## src/rtl/control_loop_pkg.sv

```systemverilog
// Shared widths, state encoding and DAC saturation limits for the PI loop sequencer.
package control_loop_pkg;

    localparam int unsigned CONSTS_WID      = 48;
    localparam int unsigned ADC_WID         = 18;
    localparam int unsigned DAC_DATA_WID    = 20;
    localparam int unsigned CYCLE_COUNT_WID = 18;
    localparam int unsigned DELAY_WID       = 16;

    localparam logic [DAC_DATA_WID-1:0] DAC_MAX = {1'b0, {(DAC_DATA_WID-1){1'b1}}};
    localparam logic [DAC_DATA_WID-1:0] DAC_MIN = {1'b1, {(DAC_DATA_WID-1){1'b0}}};

    typedef enum logic [2:0] {
        ST_IDLE     = 3'd0,
        ST_ADC_REQ  = 3'd1,
        ST_MATH_REQ = 3'd2,
        ST_DAC_REQ  = 3'd3,
        ST_DELAY    = 3'd4
    } state_t;

endpackage

```

## src/rtl/control_loop_seq_sat_add.sv

```systemverilog
// Two's-complement adder that clamps the sum to the operand width.
module sat_add #(
    parameter int unsigned       WID     = 20,
    parameter logic [WID-1:0]    SAT_MAX = {1'b0, {(WID-1){1'b1}}},
    parameter logic [WID-1:0]    SAT_MIN = {1'b1, {(WID-1){1'b0}}}
) (
    input  logic [WID-1:0] a,
    input  logic [WID-1:0] b,
    output logic [WID-1:0] sum_c
);

    logic [WID:0] full_c;

    // One guard bit; overflow shows as disagreement between the top two bits.
    always_comb begin
        full_c = {a[WID-1], a} + {b[WID-1], b};
        sum_c  = full_c[WID-1:0];
        if (full_c[WID] != full_c[WID-1]) begin
            sum_c = full_c[WID] ? SAT_MIN : SAT_MAX;
        end
    end

endmodule

```

## src/rtl/control_loop_seq.sv

```systemverilog
// PI loop iteration sequencer: ADC conversion, math stage, saturated DAC update, delay.
module control_loop_seq
    import control_loop_pkg::*;
#(
    parameter int unsigned CYCLE_WID = CYCLE_COUNT_WID
) (
    input  logic                    clk,
    input  logic                    rst,
    input  logic                    run,
    input  logic [ADC_WID-1:0]      setpt_in,
    input  logic [DELAY_WID-1:0]    dely,
    input  logic [DAC_DATA_WID-1:0] dac_init,
    output logic                    adc_arm,
    input  logic                    adc_finished,
    input  logic [ADC_WID-1:0]      adc_data,
    output logic                    math_arm,
    input  logic                    math_finished,
    output logic [ADC_WID-1:0]      setpt,
    output logic [ADC_WID-1:0]      measured,
    output logic [CONSTS_WID-1:0]   e_prev,
    output logic [CYCLE_WID-1:0]    cycles,
    input  logic [CONSTS_WID-1:0]   e_cur,
    input  logic [DAC_DATA_WID-1:0] adjval,
    output logic                    dac_arm,
    input  logic                    dac_finished,
    output logic [DAC_DATA_WID-1:0] dac_out,
    output logic                    busy
);

    localparam logic [CYCLE_WID-1:0] CNT_MAX = '1;

    state_t                  state;
    logic [CYCLE_WID-1:0]    cnt;
    logic [DELAY_WID-1:0]    dely_q;
    logic [DELAY_WID-1:0]    dly_cnt;
    logic [DAC_DATA_WID-1:0] dac_next_c;

    sat_add #(
        .WID     (DAC_DATA_WID),
        .SAT_MAX (DAC_MAX),
        .SAT_MIN (DAC_MIN)
    ) u_sat_add (
        .a     (dac_out),
        .b     (adjval),
        .sum_c (dac_next_c)
    );

    // Sequencer; each arm rises only while its finished is low and drops once finished is seen.
    always_ff @(posedge clk) begin
        if (rst) begin
            state    <= ST_IDLE;
            busy     <= 1'b0;
            adc_arm  <= 1'b0;
            math_arm <= 1'b0;
            dac_arm  <= 1'b0;
            setpt    <= '0;
            measured <= '0;
            e_prev   <= '0;
            cycles   <= '0;
            dac_out  <= '0;
            cnt      <= '0;
            dely_q   <= '0;
            dly_cnt  <= '0;
        end else begin
            if (state != ST_IDLE && cnt != CNT_MAX) begin
                cnt <= cnt + CYCLE_WID'(1);
            end
            case (state)
                ST_IDLE: begin
                    if (run) begin
                        state   <= ST_ADC_REQ;
                        busy    <= 1'b1;
                        dac_out <= dac_init;
                        e_prev  <= '0;
                        cnt     <= '0;
                        setpt   <= setpt_in;
                        dely_q  <= dely;
                        adc_arm <= ~adc_finished;
                    end
                end
                ST_ADC_REQ: begin
                    if (adc_arm && adc_finished) begin
                        measured <= adc_data;
                        adc_arm  <= 1'b0;
                        state    <= ST_MATH_REQ;
                        if (!math_finished) begin
                            math_arm <= 1'b1;
                            cycles   <= cnt;
                            cnt      <= CYCLE_WID'(1);
                        end
                    end else if (!adc_arm && !adc_finished) begin
                        adc_arm <= 1'b1;
                    end
                end
                ST_MATH_REQ: begin
                    if (math_arm && math_finished) begin
                        e_prev   <= e_cur;
                        dac_out  <= dac_next_c;
                        math_arm <= 1'b0;
                        state    <= ST_DAC_REQ;
                        dac_arm  <= ~dac_finished;
                    end else if (!math_arm && !math_finished) begin
                        math_arm <= 1'b1;
                        cycles   <= cnt;
                        cnt      <= CYCLE_WID'(1);
                    end
                end
                ST_DAC_REQ: begin
                    if (dac_arm && dac_finished) begin
                        dac_arm <= 1'b0;
                        dly_cnt <= dely_q;
                        state   <= ST_DELAY;
                    end else if (!dac_arm && !dac_finished) begin
                        dac_arm <= 1'b1;
                    end
                end
                ST_DELAY: begin
                    if (dly_cnt != '0) begin
                        dly_cnt <= dly_cnt - DELAY_WID'(1);
                    end else if (run) begin
                        state   <= ST_ADC_REQ;
                        setpt   <= setpt_in;
                        dely_q  <= dely;
                        adc_arm <= ~adc_finished;
                    end else begin
                        state <= ST_IDLE;
                        busy  <= 1'b0;
                    end
                end
                default: begin
                    state <= ST_IDLE;
                    busy  <= 1'b0;
                end
            endcase
        end
    end

endmodule
```

## config.mk

```make
export PLATFORM = asap7
export DESIGN_NAME = control_loop_seq
export DESIGN_NICKNAME = d
export VERILOG_FILES = /design/src/rtl/control_loop_pkg.sv /design/src/rtl/control_loop_seq_sat_add.sv /design/src/rtl/control_loop_seq.sv
export SDC_FILE = /design/constraint.sdc
export NUM_CORES = 1
export LEC_CHECK = 0
export ABC_AREA = 1
export BUFFER_PORTS_ARGS = -buffer_cell BUFx2_ASAP7_75t_R
export CORE_ASPECT_RATIO = 0.75
export CORE_MARGIN = 1
export CORE_UTILIZATION = 25
export CORNER = TC
export CTS_BUF_LIST = BUFx8_ASAP7_75t_R
export DETAILED_ROUTE_END_ITERATION = 8
export SYNTH_ARGS = -nofsm -noshare
export SYNTH_HDL_FRONTEND = slang
export SYNTH_SLANG_ARGS = --single-unit
export TNS_END_PERCENT = 1
```

## constraint.sdc

```tcl
# times in ps, capacitances in fF
create_clock -name clk -period 621 [get_ports clk]
set_clock_uncertainty 10 [all_clocks]
set_input_delay 124.2 -clock clk [delete_from_list [all_inputs] [get_ports clk]]
set_output_delay 124.2 -clock clk [all_outputs]
set_load 5 [all_outputs]
```

==> impl_metrics.csv, run 1 <==
group,metric,value,unit
status,status,"finished clean",
finish,multi_input_area,74.1,um^2
detailed_routing,routed_wl,3480,um
setup_path,crit_chain,"BUFx2 -> XNOR2x2 -> INVx1 -> OAI21x1 -> AO21x1 -> OAI21x1 -> NAND2x1 -> NAND2x1 -> NAND2x1 -> AO221x1 -> FAx1 -> BUFx3 -> NAND2x1 -> AND2x2 -> INVx2 -> BUFx3 -> AOI21x1 -> OAI21x1 -> AOI21x1",
clock_tree,clock_path_buffers,2,
finish,drive_gt1_share,38.6,%
hold_path,hp-start,"setpt[3]$_SDFFE_PP0P_",
sta,relSlewSlack,15.4,%
yosys,syn-cell-area,140,um^2
die,rows,75,
pwr,power.leakage,153,nW
grt,grt_pass1_wl,5370,um
yosys,synth_xor_area_share,3.20,%
setup_path,startpoint_type,"primary input",
yosys,yosys.area_share.simple,21.2,%
clock_tree,clk_pin_slew_worst_paths,22,ps
die,start_util,25.4,%
sta,finalHoldViolations,0,
setup_path,critical_path_class,"in -> reg",
finish,final_cell_mix,"271 x BUFx2, 213 x INVx1, 179 x DFFHQNx1",
yosys,synth_cells,1158,
sta,setup_tns,0,ps
detailed_routing,via_count,10600,
setup_path,arrival,597,ps
detailed_routing,viasPerCell,6.56,
clock_tree,cts_root_buf,"BUFx8",
yosys,synth_seq_cells,179,
sta,fmax,1.80,GHz
clock_tree,cts_tree,"built",
finish,fillers,2580,
clock_tree,numCtsBuffers,17,
sta,period_share,89.3,%
yosys,synth_compound_area_share,27.9,%
detailed_routing,ant_nets,0,
pwr,irDropWorstVdd,2.66,mV
die,die-height,22.5,um
grt,gr-total-overflow,0,
finish,ff_latch_area,52.2,um^2
sta,tightest_slew,271,ps
yosys,synth_comb_area_leader,"compound AO/OA/AOI/OAI gates",
yosys,synth-seq-area-share,37.2,%
detailed_routing,drc_errors,0,
setup_path,critPathMaxStageDelay,71,ps
yosys,synthTopCellsByArea,"DFFHQNx1 37%, AOI21x1 7.0%, INVx1 6.7%",
setup_path,r2r-start,"dac_out[4]$_SDFFE_PP0P_",
grt,grt_use_m4,3.60,%
die,dieArea,661,um^2
grt,grt_max_degree,71,
finish,syn_to_final_growth,20.3,%
detailed_routing,dr.first_iter.drc_count,141,
clock_tree,htreeDepth,4,
yosys,syn_avg_cell_area,0.121,um^2
hold_path,hold_path.class,"reg -> reg",
setup_path,r2r_setup_slack,76,ps
finish,fin_nets,1558,
placed_design,dp_hpwl,2640,um
clock_tree,cts_resized,0,
grt,top_usage_layer,"M2",
finish,antenna_cells,0,
grt,grt_pass1_vias,10200,
sta,finalSetupViolations,0,
setup_path,crit_required,663,ps
pwr,power_density,8580,mW/mm^2
placed_design,portBuffers,271,
yosys,yosys.area.top_type,"DFFHQNx1",
setup_path,crit_top_cell,"NAND2x1",
die,design.core.area,553,um^2
finish,layout_commonest_cell,"BUFx2",
grt,grt_util_m3,11.3,%
die,die_w,29.4,um
setup_path,endpoint_kind,"flop",
yosys,synth_top_area_share,37.2,%
grt,grt_use_m2,15.0,%
setup_path,crit_slowest_cell,"FAx1",
setup_path,cp_max_fo,10,
placed_design,routabilityCongestion,0.567,
flow_run,drv_cap,0,
clock_tree,clock-sinks,179,
yosys,syn_nets,1306,
yosys,synthAdderAreaFrac,0.384,%
clock_tree,postCtsSetupRepairBufs,0,
clock_tree,insertion_delay,75,ps
detailed_routing,firstDrtPassIters,4,
die,num_io_pins,272,
sta,worst_hold_slack,43.0,ps
grt,track_usage,6.40,%
sta,period_needed,554,ps
yosys,async_flop_share,0,%
detailed_routing,wire_per_inst,2.16,um
sta,rsz0062_at_grt,"no",
setup_path,crit_start,"adjval[4]",
yosys,synth_cell_types,35,
clock_tree,holdBufCountCts,0,
sta,finalMaxSlewViolations,0,
yosys,yosys_warnings,1,
yosys,synth_ff_type,"DFFHQNx1",
state kept, by name (all words and copies together), names as in the netlist:
name      count
setpt        18
dely_q       16
measured     18
dac_out      20
dac_arm       1
math_arm      1
state         3
cnt          18
adc_arm       1
cycles       18
dly_cnt      16
e_prev       48
busy          1
critical path, delay by kind of cell:
family | cells | cell delay, ps
xor+xnor | 1 | 39
buf+inv | 5 | 119
compound gates | 7 | 136
simple gates | 5 | 104
fa+ha+maj | 1 | 71
power breakdown:
group          switching [W]  internal [W]  total, W
clock network       0.000150      0.000109  0.000260
logic               0.000425      0.000288  0.000713
registers          0.0000394      0.000438  0.000478
total               0.000615      0.000835   0.00145
cell families after synthesis:
logic type                 after synthesis
xor gates and xnor gates                28
AOI/OAI and AO/OA                      351
and+or+nand+nor                        322
adders and majority gates                3
buffers and inverters                  275
DFF                                    179
metal layers:
metal	part of all wire, %	up-vias	routed length, um
M1	-	4238	-
M2	42	5593	1480
M3	42	577	1470
M4	11	156	397
M5	4.0	2	139
M6	0	0	0
M7	0	-	0
path summary, 6_finish.rpt:
| check | endpoint | depth (start not counted) |
|---|---|---|
| max | dac_out[17]$_SDFFE_PP0P_ | 19 |
| min | setpt[3]$_SDFFE_PP0P_ | 1 |
| max reg2reg | dac_out[17]$_SDFFE_PP0P_ | 18 |
| min reg2reg | setpt[3]$_SDFFE_PP0P_ | 1 |
layout make-up:
class | count | area share (%)
flip-flops and latches | 179 | 30.9
clock inverters | 15 | 1.74
clock buffers | 17 | 1.76
multi-input cells | 704 | 43.8
well taps | 188 | 3.25
repair buffers | 290 | 12.8
inverters | 218 | 5.70
cell usage after synthesis, types with 3 or more instances:
cell type,number
INVx1,216
DFFHQNx1,179
NAND2x1,100
AND2x2,99
AOI21x1,84
AO21x1,73
OAI21x1,55
AO22x1,48
BUFx2,46
OA21x2,43
NOR2x1,42
OA211x2,41
AND3x1,29
OR3x1,28
XNOR2x2,18
XOR2x2,10
NAND3x1,6
AND4x1,4
BUFx3,4
BUFx6f,4
OR2x2,4
AO221x1,3
NOR3x1,3
through the flow:
step | power, W | worst slack [ps] | instance area (um^2) | utilization, % | cells
after floorplan | 0.00109 | 8.89 | 140 | - | 1158
after global placement | 0.00121 | 2.53 | 163 | 29.5 | 1579
after detailed placement | 0.00121 | -1.25 | 163 | 29.5 | 1579
after CTS | 0.00147 | 70.4 | 169 | 30.5 | 1611
after global routing | 0.00151 | 48.8 | 169 | 30.5 | 1611
final | 0.00145 | 66.5 | 169 | 30.5 | 1611
Power figures use the tool's default switching activity.
==> run 2: changes to the inputs <==
CTS_BUF_LIST = unset   (was BUFx8_ASAP7_75t_R)
==> impl_metrics.csv, run 2 (synthesis results as in run 1) <==
group,metric,value,unit
clock_tree,htreeDepth,4,
die,start_util,25.4,%
setup_path,crit_top_cell,"NAND2x1",
detailed_routing,routed-wl-m3,1470,um
clock_tree,holdBufCountCts,0,
clock_tree,clock-sinks,179,
setup_path,critPathMaxStageDelay,71,ps
finish,syn_to_final_growth,22.5,%
sta,relSlewSlack,14.6,%
finish,drive_gt1_share,38.6,%
die,die-height,22.5,um
pwr,power_density,9260,mW/mm^2
sta,finalSetupViolations,0,
placed_design,dp_slack,-1.25,ps
placed_design,routabilityCongestion,0.567,
clock_tree,cts_root_buf,"BUFx8",
setup_path,arrival,598,ps
setup_path,crit_slowest_cell,"FAx1",
finish,final_core_util,31.1,%
flow_run,drv_cap,0,
sta,rsz0062_at_grt,"no",
die,num_io_pins,272,
sta,tightest_slew,273,ps
setup_path,crit_chain,"BUFx2 -> XNOR2x2 -> INVx1 -> OAI21x1 -> AO21x1 -> OAI21x1 -> NAND2x1 -> NAND2x1 -> NAND2x1 -> AO221x1 -> FAx1 -> BUFx3 -> NAND2x1 -> AND2x2 -> INVx2 -> BUFx3 -> AOI21x1 -> OAI21x1 -> AOI21x1",
clock_tree,clock_path_buffers,2,
pwr,irDropWorstVdd,4.03,mV
sta,period_share,88.7,%
finish,layout_commonest_cell,"BUFx2",
clock_tree,clk_pin_slew_worst_paths,16,ps
detailed_routing,wire_per_inst,2.16,um
detailed_routing,routed_wl,3480,um
grt,grt_max_degree,71,
finish,antenna_cells,0,
die,design.core.area,553,um^2
sta,period_needed,551,ps
finish,reg.largest.list,"e_prev (48), dac_out (20)",
detailed_routing,firstDrtPassIters,4,
placed_design,dpl.cell_count,1579,
detailed_routing,drt-m2-wl,1470,um
grt,track_usage,6.39,%
status,status,"finished clean",
setup_path,endpoint_kind,"flop",
sta,finalMaxSlewViolations,0,
detailed_routing,viasPerCell,6.57,
placed_design,portBuffers,271,
clock_tree,numCtsBuffers,17,
sta,fin_ws,70.1,ps
clock_tree,cts_resized,0,
sta,finalHoldViolations,0,
setup_path,critical_path_class,"in -> reg",
die,rows,75,
pwr,power.leakage,159,nW
setup_path,cp_max_fo,10,
setup_path,startpoint_type,"primary input",
grt,grt_pass1_vias,10200,
finish,largest_register,"e_prev",
detailed_routing,via_count,10600,
finish,fin_nets,1558,
finish,fin_area,172,um^2
placed_design,postPlaceCellArea,163,um^2
clock_tree,insertion_delay,84,ps
sta,fmax,1.82,GHz
detailed_routing,ant_nets,0,
grt,gr-total-overflow,0,
finish,largest_reg_flops,48,
sta,worst_hold_slack,42.9,ps
clock_tree,cts_tree,"built",
grt,grt_pass1_wl,5370,um
detailed_routing,drc_errors,0,
hold_path,hold_path.class,"reg -> reg",
die,die_w,29.4,um
detailed_routing,wl_m4,407,um
finish,final_cell_mix,"271 x BUFx2, 213 x INVx1, 179 x DFFHQNx1",
finish,final_cells,1611,
detailed_routing,dr.first_iter.drc_count,129,
clock_tree,postCtsSetupRepairBufs,0,
setup_path,crit_required,668,ps
die,dieArea,661,um^2
placed_design,dp_hpwl,2640,um
==> run 2: per-stage QoR <==
| stage | TNS [ps] | power [W] |
|---|---|---|
| finish | 0 | 0.00159 |
| global route | 0 | 0.00165 |
| CTS | 0 | 0.00161 |
| detailed placement | -2.23 | 0.00121 |
| global placement | 0 | 0.00121 |
| floorplan | 0 | 0.00109 |
==> run 2: cell type report <==
| class | instances | area, um^2 |
|---|---|---|
| Tap cell | 188 | 5.48 |
| Clock buffer | 19 | 6.18 |
| Multi-Input combinational cell | 704 | 74.1 |
| Sequential cell | 179 | 52.2 |
| Clock inverter | 13 | 2.77 |
| Timing Repair Buffer | 290 | 21.7 |
| Fill cell | 2568 | 381 |
| Inverter | 218 | 9.62 |
==> run 2: where the power goes <==
group | switching, W | leakage, nW | internal (W)
clock | 0.000169 | 11.8 | 0.000229
sequential | 0.0000394 | 39.7 | 0.000442
combinational | 0.000425 | 107 | 0.000288
total | 0.000633 | 159 | 0.000958
==> run 2: path summary, 6_finish.rpt <==
path | start | end | slack [ps] | depth (start not counted)
worst max register to register | dac_out[4]$_SDFFE_PP0P_ | dac_out[17]$_SDFFE_PP0P_ | 73 | 18
worst min-delay path | setpt[3]$_SDFFE_PP0P_ | setpt[3]$_SDFFE_PP0P_ | 43 | 1
worst max-delay path | adjval[4] | dac_out[17]$_SDFFE_PP0P_ | 70 | 19
worst min register to register | setpt[3]$_SDFFE_PP0P_ | setpt[3]$_SDFFE_PP0P_ | 43 | 1
==> run 2: worst max-delay path: cells and delay by family <==
family,cells,cell delay [ps]
compound gates,7,136
xor+xnor,1,38
fa+ha+maj,1,71
buf+inv,5,119
simple gates,5,104
==> run 2: routing by layer <==
metal | up-vias | share of wire, % | global-route usage, %
M3 | 587 | 42 | 11.3
M1 | 4238 | - | -
M2 | 5607 | 42 | 14.9
M4 | 151 | 12 | 3.51
M6 | 0 | 0 | 0
M7 | - | 0 | 0
M5 | 2 | 3.9 | 1.78
==> run 3: changes to the inputs <==
--- a/config.mk
+++ b/config.mk
@@ -9,3 +9,2 @@
 export BUFFER_PORTS_ARGS = -buffer_cell BUFx2_ASAP7_75t_R
-export CORE_ASPECT_RATIO = 0.75
 export CORE_MARGIN = 1
==> constraint.sdc (replaced) <==
# times in ps, capacitances in fF
create_clock -name clk -period 550 [get_ports clk]
set_clock_uncertainty 10 [all_clocks]
set_input_delay 110 -clock clk [delete_from_list [all_inputs] [get_ports clk]]
set_output_delay 110 -clock clk [all_outputs]
set_load 1 [all_outputs]
==> impl_metrics.csv, run 3 (synthesis results as in run 1) <==
group,metric,value,unit
die,die-height,25.7,um
detailed_routing,wire_per_inst,2.12,um
die,design.core.area,556,um^2
clock_tree,cts_root_buf,"BUFx8",
clock_tree,insertion_delay,84,ps
setup_path,critical_path_class,"reg -> reg",
sta,setup_tns,0,ps
placed_design,dp_hpwl,2620,um
sta,fmax,1.95,GHz
die,num_io_pins,272,
clock_tree,htreeDepth,4,
clock_tree,clock_path_buffers,2,
finish,syn_to_final_growth,23.8,%
detailed_routing,routed_wl,3440,um
die,start_util,25.3,%
setup_path,startpoint_type,"flop",
finish,reg.largest.list,"e_prev (48), dac_out (20)",
clock_tree,cts_resized,0,
sta,period_share,93.3,%
finish,fin_area,174,um^2
finish,largest_reg_flops,48,
sta,relSlewSlack,21.3,%
pwr,irDropWorstVdd,2.99,mV
grt,gr-total-overflow,0,
clock_tree,clock-sinks,179,
die,dieArea,661,um^2
setup_path,critPathMaxStageDelay,69,ps
detailed_routing,firstDrtPassIters,3,
placed_design,postPlaceCellArea,165,um^2
pwr,power.leakage,162,nW
clock_tree,cts_tree,"built",
sta,rsz0062_at_grt,"no",
die,rows,87,
grt,grt_pass1_vias,9895,
sta,tightest_slew,252,ps
die,die_w,25.7,um
clock_tree,numCtsBuffers,17,
detailed_routing,ant_nets,0,
setup_path,crit_chain,"INVx1 -> OR2x2 -> NAND2x1 -> NOR2x1 -> AND3x4 -> OAI21x1 -> NAND2x1 -> NAND2x1 -> NAND2x1 -> AO221x1 -> FAx1 -> NOR2x1 -> INVx2 -> AND2x4 -> AO21x1 -> OA211x2 -> AO21x1 -> AND2x2",
finish,layout_commonest_cell,"BUFx2",
finish,fin_nets,1579,
detailed_routing,drc_errors,0,
placed_design,portBuffers,271,
setup_path,endpoint_kind,"flop",
finish,antenna_cells,0,
hold_path,hold_path.class,"in -> reg",
sta,finalSetupViolations,0,
clock_tree,postCtsSetupRepairBufs,0,
grt,grt_pass1_wl,5310,um
grt,track_usage,6.36,%
sta,finalMaxSlewViolations,0,
setup_path,cp_max_fo,10,
clock_tree,holdBufCountCts,0,
sta,finalHoldViolations,0,
placed_design,dpl.cell_count,1586,
flow_run,drv_cap,0,
setup_path,crit_top_cell,"NAND2x1",
finish,final_cells,1618,
detailed_routing,via_count,10400,
clock_tree,clk_pin_slew_worst_paths,16,ps
setup_path,arrival,577,ps
finish,drive_gt1_share,39.8,%
setup_path,crit_slowest_cell,"FAx1",
placed_design,routabilityCongestion,0.550,
detailed_routing,dr.first_iter.drc_count,159,
status,status,"finished clean",
finish,largest_register,"e_prev",
pwr,power_density,10100,mW/mm^2
sta,period_needed,513,ps
grt,grt_max_degree,71,
detailed_routing,viasPerCell,6.42,
setup_path,crit_required,613,ps
finish,final_cell_mix,"271 x BUFx2, 210 x INVx1, 179 x DFFHQNx1",
==> run 3: cell count changes in the layout (fill, tap and decap cells not counted), sizes merged <==
| cell | delta |
|---|---|
| BUF | +21 |
==> run 3: report_power, final <==
group	internal [W]	switching (W)	leakage (nW)
Sequential	0.000499	0.0000450	39.7
Combinational	0.000346	0.000418	111
Clock	0.000259	0.000190	11.8
==> run 3: path summary, 6_finish.rpt <==
path | start | end | slack [ps] | cells after the start
hold / removal | dely[2] | dely_q[2]$_SDFFE_PP0P_ | 38 | 3
setup / recovery | dac_out[3]$_SDFFE_PP0P_ | dac_out[2]$_SDFFE_PP0P_ | 37 | 18
hold reg to reg | setpt[12]$_SDFFE_PP0P_ | setpt[12]$_SDFFE_PP0P_ | 43 | 1
setup reg to reg | dac_out[3]$_SDFFE_PP0P_ | dac_out[2]$_SDFFE_PP0P_ | 37 | 18
==> run 3: worst max-delay path: cells and delay by family, from the launching register on <==
kind | cells | cell delay [ps]
DFF | 1 | 50
buffers and inverters | 2 | 32
AOI/OAI and AO/OA | 5 | 130
and+or+nand+nor | 10 | 208
adders and majority gates | 1 | 69
==> run 3: layout make-up <==
cell class / count / area (um^2)
inverter: 218 / 9.70
clock inverter: 13 / 2.76
timing repair buffer: 311 / 23.5
multi-input combinational: 704 / 74.4
tap: 174 / 5.07
sequential: 179 / 52.2
clock buffer: 19 / 6.18
fill: 2494 / 382
==> run 3: stage by stage <==
| step | setup WS (ps) | utilization (%) | power [W] | hold slack [ps] |
|---|---|---|---|---|
| 6_report | 36.6 | 31.3 | 0.00176 | 38.5 |
| 5_1_grt | 14.5 | 31.3 | 0.00183 | 33.0 |
| 4_1_cts | 36.3 | 31.3 | 0.00177 | 29.9 |
| 3_5_place_dp | -20.3 | 29.7 | 0.00133 | 43.1 |
| 3_3_place_gp | -20.4 | 29.7 | 0.00132 | 42.6 |
| 2_1_floorplan | -2.68 | - | 0.00118 | 41.3 |
==> run 3: metal layers <==
metal / routed length [um] / GRT usage [%] / vias to the layer above
M1: - / - / 4280
M3: 1500 / 11.5 / 517
M6: 0 / 0 / 0
M2: 1390 / 13.9 / 5435
M7: 0 / 0 / -
M4: 363 / 3.43 / 148
M5: 184 / 2.66 / 0
